<file path="src/rtl/branch_predictor.sv">
// Direct-mapped BTB with 2-bit saturating counters: zero-cycle lookup from if_pc, zero-cycle mispredict check on ID resolution.
// Training and performance counters update on the rising clk edge; no backpressure, at most one update per cycle.
module branch_predictor #(
    parameter int IDX_BITS = 4
) (
    input  logic        clk,
    input  logic        reset,
    input  logic [63:0] if_pc,
    output logic        pred_taken,
    output logic [63:0] pred_next_pc,
    input  logic        upd_valid,
    input  logic [63:0] upd_pc,
    input  logic        upd_taken,
    input  logic [63:0] upd_target,
    input  logic        upd_pred_taken,
    input  logic [63:0] upd_pred_target,
    output logic        mispredict,
    output logic [63:0] redirect_pc,
    output logic [31:0] branch_count,
    output logic [31:0] mispredict_count
);
    localparam int N     = 1 << IDX_BITS;
    localparam int TAG_W = 64 - IDX_BITS - 2;

    logic             valid_q [N];
    logic [TAG_W-1:0] tag_q   [N];
    logic [63:0]      tgt_q   [N];
    logic [1:0]       ctr_q   [N];
    logic [31:0]      branch_cnt_q, branch_cnt_d;
    logic [31:0]      mispred_cnt_q, mispred_cnt_d;

    logic [IDX_BITS-1:0] lk_idx, up_idx;
    logic [TAG_W-1:0]    lk_tag, up_tag;
    logic                lk_hit, up_hit;
    logic                upd_act;
    logic [63:0]         correct_pc;

    // Instruction alignment bits never participate in indexing or tagging.
    logic unused_pc_lsbs;
    assign unused_pc_lsbs = ^{if_pc[1:0], upd_pc[1:0]};

    assign lk_idx  = if_pc[IDX_BITS+1:2];
    assign lk_tag  = if_pc[63:IDX_BITS+2];
    assign up_idx  = upd_pc[IDX_BITS+1:2];
    assign up_tag  = upd_pc[63:IDX_BITS+2];
    assign lk_hit  = valid_q[lk_idx] && (tag_q[lk_idx] == lk_tag);
    assign up_hit  = valid_q[up_idx] && (tag_q[up_idx] == up_tag);
    assign upd_act = upd_valid && !reset;

    always_comb begin
        pred_taken   = !reset && lk_hit && ctr_q[lk_idx][1];
        pred_next_pc = pred_taken ? tgt_q[lk_idx] : if_pc + 64'd4;
    end

    always_comb begin
        correct_pc  = upd_taken ? upd_target : upd_pc + 64'd4;
        mispredict  = upd_act && ((upd_taken != upd_pred_taken) || (correct_pc != upd_pred_target));
        redirect_pc = upd_act ? correct_pc : 64'd0;
    end

    logic        wr_en;
    logic [1:0]  ctr_d;
    logic [63:0] tgt_d;

    always_comb begin
        wr_en = 1'b0;
        ctr_d = ctr_q[up_idx];
        tgt_d = tgt_q[up_idx];
        if (upd_act) begin
            if (up_hit) begin
                wr_en = 1'b1;
                if (upd_taken) begin
                    ctr_d = (ctr_q[up_idx] == 2'd3) ? 2'd3 : ctr_q[up_idx] + 2'd1;
                    tgt_d = upd_target;
                end else begin
                    ctr_d = (ctr_q[up_idx] == 2'd0) ? 2'd0 : ctr_q[up_idx] - 2'd1;
                end
            end else if (upd_taken) begin
                // Fresh allocation starts weakly taken so one taken outcome predicts taken.
                wr_en = 1'b1;
                ctr_d = 2'd2;
                tgt_d = upd_target;
            end
        end
    end

    always_comb begin
        branch_cnt_d  = branch_cnt_q;
        mispred_cnt_d = mispred_cnt_q;
        if (upd_act && branch_cnt_q != 32'hFFFF_FFFF)
            branch_cnt_d = branch_cnt_q + 32'd1;
        if (mispredict && mispred_cnt_q != 32'hFFFF_FFFF)
            mispred_cnt_d = mispred_cnt_q + 32'd1;
    end

    always_ff @(posedge clk) begin
        if (reset) begin
            for (int i = 0; i < N; i++) begin
                valid_q[i] <= 1'b0;
                tag_q[i]   <= '0;
                tgt_q[i]   <= '0;
                ctr_q[i]   <= 2'b01;
            end
            branch_cnt_q  <= '0;
            mispred_cnt_q <= '0;
        end else begin
            if (wr_en) begin
                valid_q[up_idx] <= 1'b1;
                tag_q[up_idx]   <= up_tag;
                tgt_q[up_idx]   <= tgt_d;
                ctr_q[up_idx]   <= ctr_d;
            end
            branch_cnt_q  <= branch_cnt_d;
            mispred_cnt_q <= mispred_cnt_d;
        end
    end

    assign branch_count     = branch_cnt_q;
    assign mispredict_count = mispred_cnt_q;
endmodule

</file>
<file path="config.mk">
export PLATFORM = asap7
export DESIGN_NAME = branch_predictor
export DESIGN_NICKNAME = d
export VERILOG_FILES = /design/src/rtl/branch_predictor.sv
export SDC_FILE = /design/constraint.sdc
export NUM_CORES = 2
export LEC_CHECK = 0
export ABC_AREA = 1
export BUFFER_PORTS_ARGS = -buffer_cell BUFx2_ASAP7_75t_R
export CORE_AREA = 1 1 67.3 67.5
export CORNER = WC
export DETAILED_ROUTE_END_ITERATION = 10
export DIE_AREA = 0 0 68.3 68.5
export SLEW_MARGIN = 20
export SYNTH_ARGS = -nofsm -noshare
export SYNTH_HDL_FRONTEND = slang
export SYNTH_SLANG_ARGS = --single-unit
export TNS_END_PERCENT = 1
</file>
<file path="constraint.sdc">
# times in ps, capacitances in fF
create_clock -name clk -period 1040 [get_ports clk]
set_input_delay 208 -clock clk [delete_from_list [all_inputs] [get_ports clk]]
set_output_delay 208 -clock clk [all_outputs]
set_load 1 [all_outputs]
</file>
Yosys cells after proc, flatten, opt, wreduce, memory -nomap -nowiden
Memories as Yosys holds them, arrays and structs flattened.
Index checks and enable logic that the tools add are counted.

operators by class
  add/sub/neg operators = 6
  $mul = 0
  divide/modulo/power cells = 0
  order comparisons = 0
  equal/unequal tests = 9
  shift-type cells = 0
  muxes and demuxes = 31
  bitwise operators = 0
  reductions and logical operators = 16

operators by type and width
  kind                     count
  $mux W64                 6
  $add A64 B3 Y64 const B  2
  $eq A58 B58 Y1           2
  $add A32 B1 Y32 const B  2
  $ne A32 B32 Y1 const B   2
  $ne A64 B64 Y1           1
  $reduce_or A64 Y1        1
  $mux W58                 1
  $reduce_or A58 Y1        1
  $mux W4                  4
  $mux W2                  7
  $mux W1                  13
  $logic_and A1 B1 Y1      8
  $reduce_and A3 Y1        1
  $add A2 B1 Y2 const B    1
  $eq A2 B2 Y1 const B     1
  $logic_not A2 Y1         1
  $ne A2 B2 Y1 const B     1
  $reduce_or A2 Y1         1
  $sub A2 B1 Y2 const B    1
  $logic_not A1 Y1         1
  $logic_or A1 B1 Y1       1
  $ne A1 B1 Y1             1
  $ne A1 B1 Y1 const B     1
  $reduce_or A1 Y1         1

word-level totals
  flip-flop bits (word level) = 64
  bits in latches = 0
  memory bits (writable) = 2000
  memory bits (read-only) = 0
  input port bits = 261
  output and inout bits = 194
  logic and storage cells = 68
  memories kept = 4

memories
  memory   depth  bits a word  rd ports  clocked after memory_dff  write ports  line  text
  tgt_q    16     64           1         0                         16           27    logic [63:0] tgt_q [N];
  tag_q    16     58           2         0                         16           26    logic [TAG_W-1:0] tag_q [N];
  ctr_q    16     2            2         0                         16           28    logic [1:0] ctr_q [N];
  valid_q  16     1            2         0                         16           25    logic valid_q [N];

Longest topological paths before layout
An unclocked memory read counts as a cell.

  word-level depth = 11
  mapped depth = 23
  depth with buffers taken out = 20

Least setup slack after synthesis
OpenSTA, ideal clock, no wires.

  kind = in2out
  from = input port if_pc[2]
  to = output port pred_next_pc[19]
  data arrival time = 871.5 ps
  required time = 832.0 ps
  setup slack = -39.5 ps
  stages on the path = 21
  path buffers = 5
  path through = BUFx3 -> INVx2 -> NAND2x1 -> BUFx3 -> BUFx4f -> BUFx3 -> NOR2x1 -> OR3x1 -> AOI21x1 -> NOR2x1 -> NAND2x1 -> NAND2x1 -> AND2x2 -> NAND2x1 -> NOR2x1 -> NAND2x1 -> NOR2x1 -> NAND2x2 -> BUFx3 -> NAND2x1 -> NAND2x1

between the ends
  longest elaborated chain between the ends = 6
  elaborated cells on any way between the ends = 10
  those cells by class = add/sub: 1; eq/ne: 1; mux: 1; reduce/logical: 3; memory: 4

ends and longest elaborated chain
  item                              line  text
  from (decl)                       8     input logic [63:0] if_pc,
  $mem_v2 Z16 W58                   --
  $eq A58 B58 Y1                    46    assign lk_hit = valid_q[lk_idx] && (tag_q[lk_idx] == lk_tag);
  $logic_and A1 B1 Y1               46
  $logic_and A1 B1 Y1 (2 in a row)  51    pred_taken = !reset && lk_hit && ctr_q[lk_idx][1];
  $mux W64 (*)                      52    pred_next_pc = pred_taken ? tgt_q[lk_idx] : if_pc + 64'd4;
  to (decl)                         10    output logic [63:0] pred_next_pc,

Mark *: on every way between the ends. The rest lies on a longest branch, timed or not.

Worst setup path in the final report
  from = input port if_pc[2]
  to = output port pred_next_pc[52]

Same word-level chain as after synthesis.

==> summary.md <==
| Metric | Value |
|---|---|
| Detailed Route Iter0 Violations | 3525 |
| FFs w/ async S/R, synth | 0% |
| Crit path kind | in -> out |
| Synth Instances | 14552 |
| Antenna Violating Nets Remaining | 0 |
| Relative slew slack | 1.49% |
| Worst clock skew | about 37 ps |
| Clock-pin slew on the worst setup and hold paths | 22 ps |
| H-Tree Depth | 3 |
| Max_cap viols | 0 |
| Post-route DRC | 0 |
| Sw Share | 25.7% |
| Seq pwr share | 43.1% |
| Die Wd | ~68 um |
| CTS tree | done |
| Ranking of synthesized cells by area | DFFHQNx1, BUFx2, NAND2x1 |
| Via count | around 140k |
| Syn_nets | 14813 |
| Clock sinks | roughly 2100 |
| Commonest cells in the netlist | BUFx2, DFFHQNx1, INVx1 |
| Area share of the largest cell type after synthesis | between 30% and 40% |
| Sw power | 0.00113 W |
| WL M3 | 30.5 mm |
| Area growth syn-to-layout | 6.03% |
| DR WL M4 | 10.8 mm |
| Number of synthesis warnings | 1 |
| Violations in the final reports | setup timing |
| Setup-failing EPs final | 66 |
| Cell internal pwr | around 0.0032 W |
| Drt total wl | 64.8 mm |
| CP Launch Type | input port |
| Crit Path Max Fanout | 23 |
| Slowest stage delay, CP | between 50 and 60 ps |
| # diodes | 0 |
| Arrival time at the worst endpoint | 957 ps |
| Fin. Hold Viols | 0 |
| Worst-Margin Slew | around 320 ps |
| Power share of the combinational group | 14.3% |
| GPL Wtd Cong | 0.665 |
| Final core occ | between 40 and 50% |
| Clock power share | 42.6% |
| Nets | 14469 |
| Run status | finished with violations |
| Hold Path Class | reg -> reg |
| Synth cell types | 43 |
| Largest net degree at the start of global routing | about 140 |
| Worst Path Buf+Inv | 9 |
| Wire per inst | 4.31 um |
| PwrDens | roughly 2400 nW/um2 |
| Critical Path End Type | output port |
| Number of detailed-route iterations in the first pass | 6 |
| Final HPWL DP | roughly 46 mm |
| CTS root buf | BUFx16f |
| Register area share after synthesis | 34.4% |
| Ports | approximately 460 |
| Global-route wire length before repair | 86.1 mm |
| Core outline area | 4400 um2 |
| Synthesized area | ~1800 um2 |
| Peak supply drop | approximately 2.3 mV |
| M2 wire length | ~21 mm |
| CTS max path bufs | 4 |
| Yosys reg bits | 2064 |
| CP Cell Sequence | BUFx12f > INVx8 > NOR2x2 > BUFx12f > BUFx6f > AO22x1 > OR3x1 > OAI21x1 > NOR2x1 > NOR2x1 > NAND2x1 > NAND2x1 > BUFx3 > INVx1 > NAND2x1 > NOR2x1 > NAND3x1 > INVx1 > NAND2x1 > BUFx6f > OAI21x1 > NAND2x1 > BUFx2 |
| Syn Area/Cell | between 0.1 and 0.15 um2 |
| Later-pin clock latency in the skew report | approximately 190 ps |
| Cell repeated most along the worst path | NAND2x1 |
| Design Power | between 0.004 and 0.005 W |
| CP max-delay cell | AO22x1 |
| Synth area leader | DFFHQNx1 |
| Total grt overflow | 0 |
| Die span in y | 68.5 um |
| GRT Total Usage | 15.9% |
| Total die area | between 4000 and 5000 um2 |
| Cell with the most instances after synthesis | BUFx2 |
| Initial Utilization | 39.8% |
| Tmin final | 1165 ps |
| Routed vias/inst | 9.42 |
| RSZ-0062 raised after global routing | yes |
| F_max | 858 MHz |
| Layout cell share with drive strength beyond 1 | 22.7% |
| CTS Buf Count | ~120 |
| Final slew viol count | 0 |
| Main synth FF type | DFFHQNx1 |
| Critical Path RT | 832 ps |
| Leak pwr | ~24000 nW |
| Family with the most delay on the worst path | simple AND/OR/NAND/NOR gates |
| Setup WS post-layout | -125 ps |
| Row cnt | 246 |
| Final period utilization | 112% |
| Vias in the first global route | 114362 |
| PortBufs | 454 |
==> power groups by stage <==
stage | clock network (W) | logic [W] | registers (W)
6_report | 0.00186 | 0.000625 | 0.00189
5_1_grt | 0.00191 | 0.000633 | 0.00189
4_1_cts | 0.00186 | 0.000604 | 0.00189
3_5_place_dp | 0 | 0.000593 | 0.00195
3_3_place_gp | 0 | 0.000594 | 0.00195
2_1_floorplan | 0 | 0.000396 | 0.00195
==> what timing repair did <==
item | 4_1_cts | 5_1_grt
setup endpoints to repair | 66 | 66
hold buffers | 0 | 0
cloned | 13 | 0
setup buffers | 28 | 20
resized for setup | 155 | 43
pin swaps | 55 | 53
==> placed cells by master (no fill, tap or decap), types with 13 or more instances in the layout <==
master / synthesis / final
DFFHQNx1: 2064 / 2064
INVx1: 2051 / 2037
NAND2x1: 1752 / 1744
OAI21x1: 1293 / 1293
BUFx2: 2141 / 1095
AO32x1: 1049 / 1049
NOR2x1: 636 / 618
OA21x2: 448 / 448
AO22x1: 443 / 440
AO21x1: 375 / 372
BUFx6f: 28 / 343
AND2x2: 270 / 267
AOI21x1: 246 / 246
BUFx3: 98 / 227
AND3x1: 194 / 189
AO221x1: 182 / 181
NAND3x1: 183 / 171
AOI22x1: 170 / 170
OR3x1: 162 / 162
XOR2x2: 143 / 143
BUFx24: 0 / 128
OA211x2: 116 / 116
OAI22x1: 108 / 108
OA22x2: 73 / 73
BUFx5: 2 / 70
BUFx12f: 0 / 53
AND5x1: 52 / 52
AND4x1: 51 / 49
NOR3x1: 50 / 49
AOI221x1: 43 / 43
BUFx4f: 7 / 33
XNOR2x2: 30 / 30
BUFx10: 0 / 26
NOR2x2: 5 / 23
OR2x2: 23 / 23
INVx4: 0 / 22
BUFx16f: 0 / 17
INVx3: 1 / 16
AOI211x1: 13 / 13
==> per-layer routing <==
layer / global-route usage [%] / part of all wire, % / up-vias
M5: 4.03 / 4.1 / 43
M2: 34.7 / 32 / 79481
M7: 0.0514 / 0.049 / -
M4: 6.98 / 17 / 1393
M1: - / - / 47626
M3: 31.7 / 47 / 13254
M6: 0.153 / 0.13 / 10
==> flip-flops by register name, summed over array words and instances, names as in the netlist <==
signal	count
mispredict_count	32
valid_q	16
ctr_q	32
branch_count	32
tag_q	928
tgt_q	1024
==> layout make-up <==
class / instances / area, um2
clock buffer: 189 / 66.8
sequential: 2064 / 602
timing repair buffer: 1809 / 177
multi-input combinational: 8134 / 891
clock inverter: 37 / 5.79
fill: 21920 / 2550
inverter: 2075 / 92.2
timing repair inverter: 2 / 0.190
tap: 740 / 21.6
==> kinds of logic (layout without fill, tap and decap cells) <==
logic type / count (synthesis) / after routing / synth area share (%)
AO/OA/AOI/OAI: 4563 / 4563 / 31.0
buffers and inverters: 4354 / 4112 / 14.9
AND/OR/NAND/NOR: 3397 / 3397 / 18.1
flip-flops: 2064 / 2064 / 34.4
XOR/XNOR: 173 / 173 / 1.59
adder cells (fa/ha/maj): 1 / 1 / 0.00750
==> worst paths after layout <==
path	cells after the start	startpoint	end	slack, ps
hold reg to reg	1	tag_q[1][34]	tag_q[1][34]	76
setup / recovery	23	if_pc[2]	pred_next_pc[52]	-125
hold / removal	1	tag_q[1][34]	tag_q[1][34]	76
setup reg to reg	19	tag_q[8][42]	tag_q[9][1]	164
==> metrics by stage <==
stage	cells	setup TNS (ps)	area (um2)	hold slack [ps]	worst slack, ps
2_1_floorplan	14552	0	1750	74.3	0.112
3_3_place_gp	14746	-90820	1760	75.4	-158
3_5_place_dp	14746	-90672	1760	76.3	-160
4_1_cts	15013	-5504	1850	59.3	-90.8
5_1_grt	15050	-7595	1860	74.5	-125
6_report	15050	-7027	1860	76.2	-125
(Power assumes the default switching activity.)
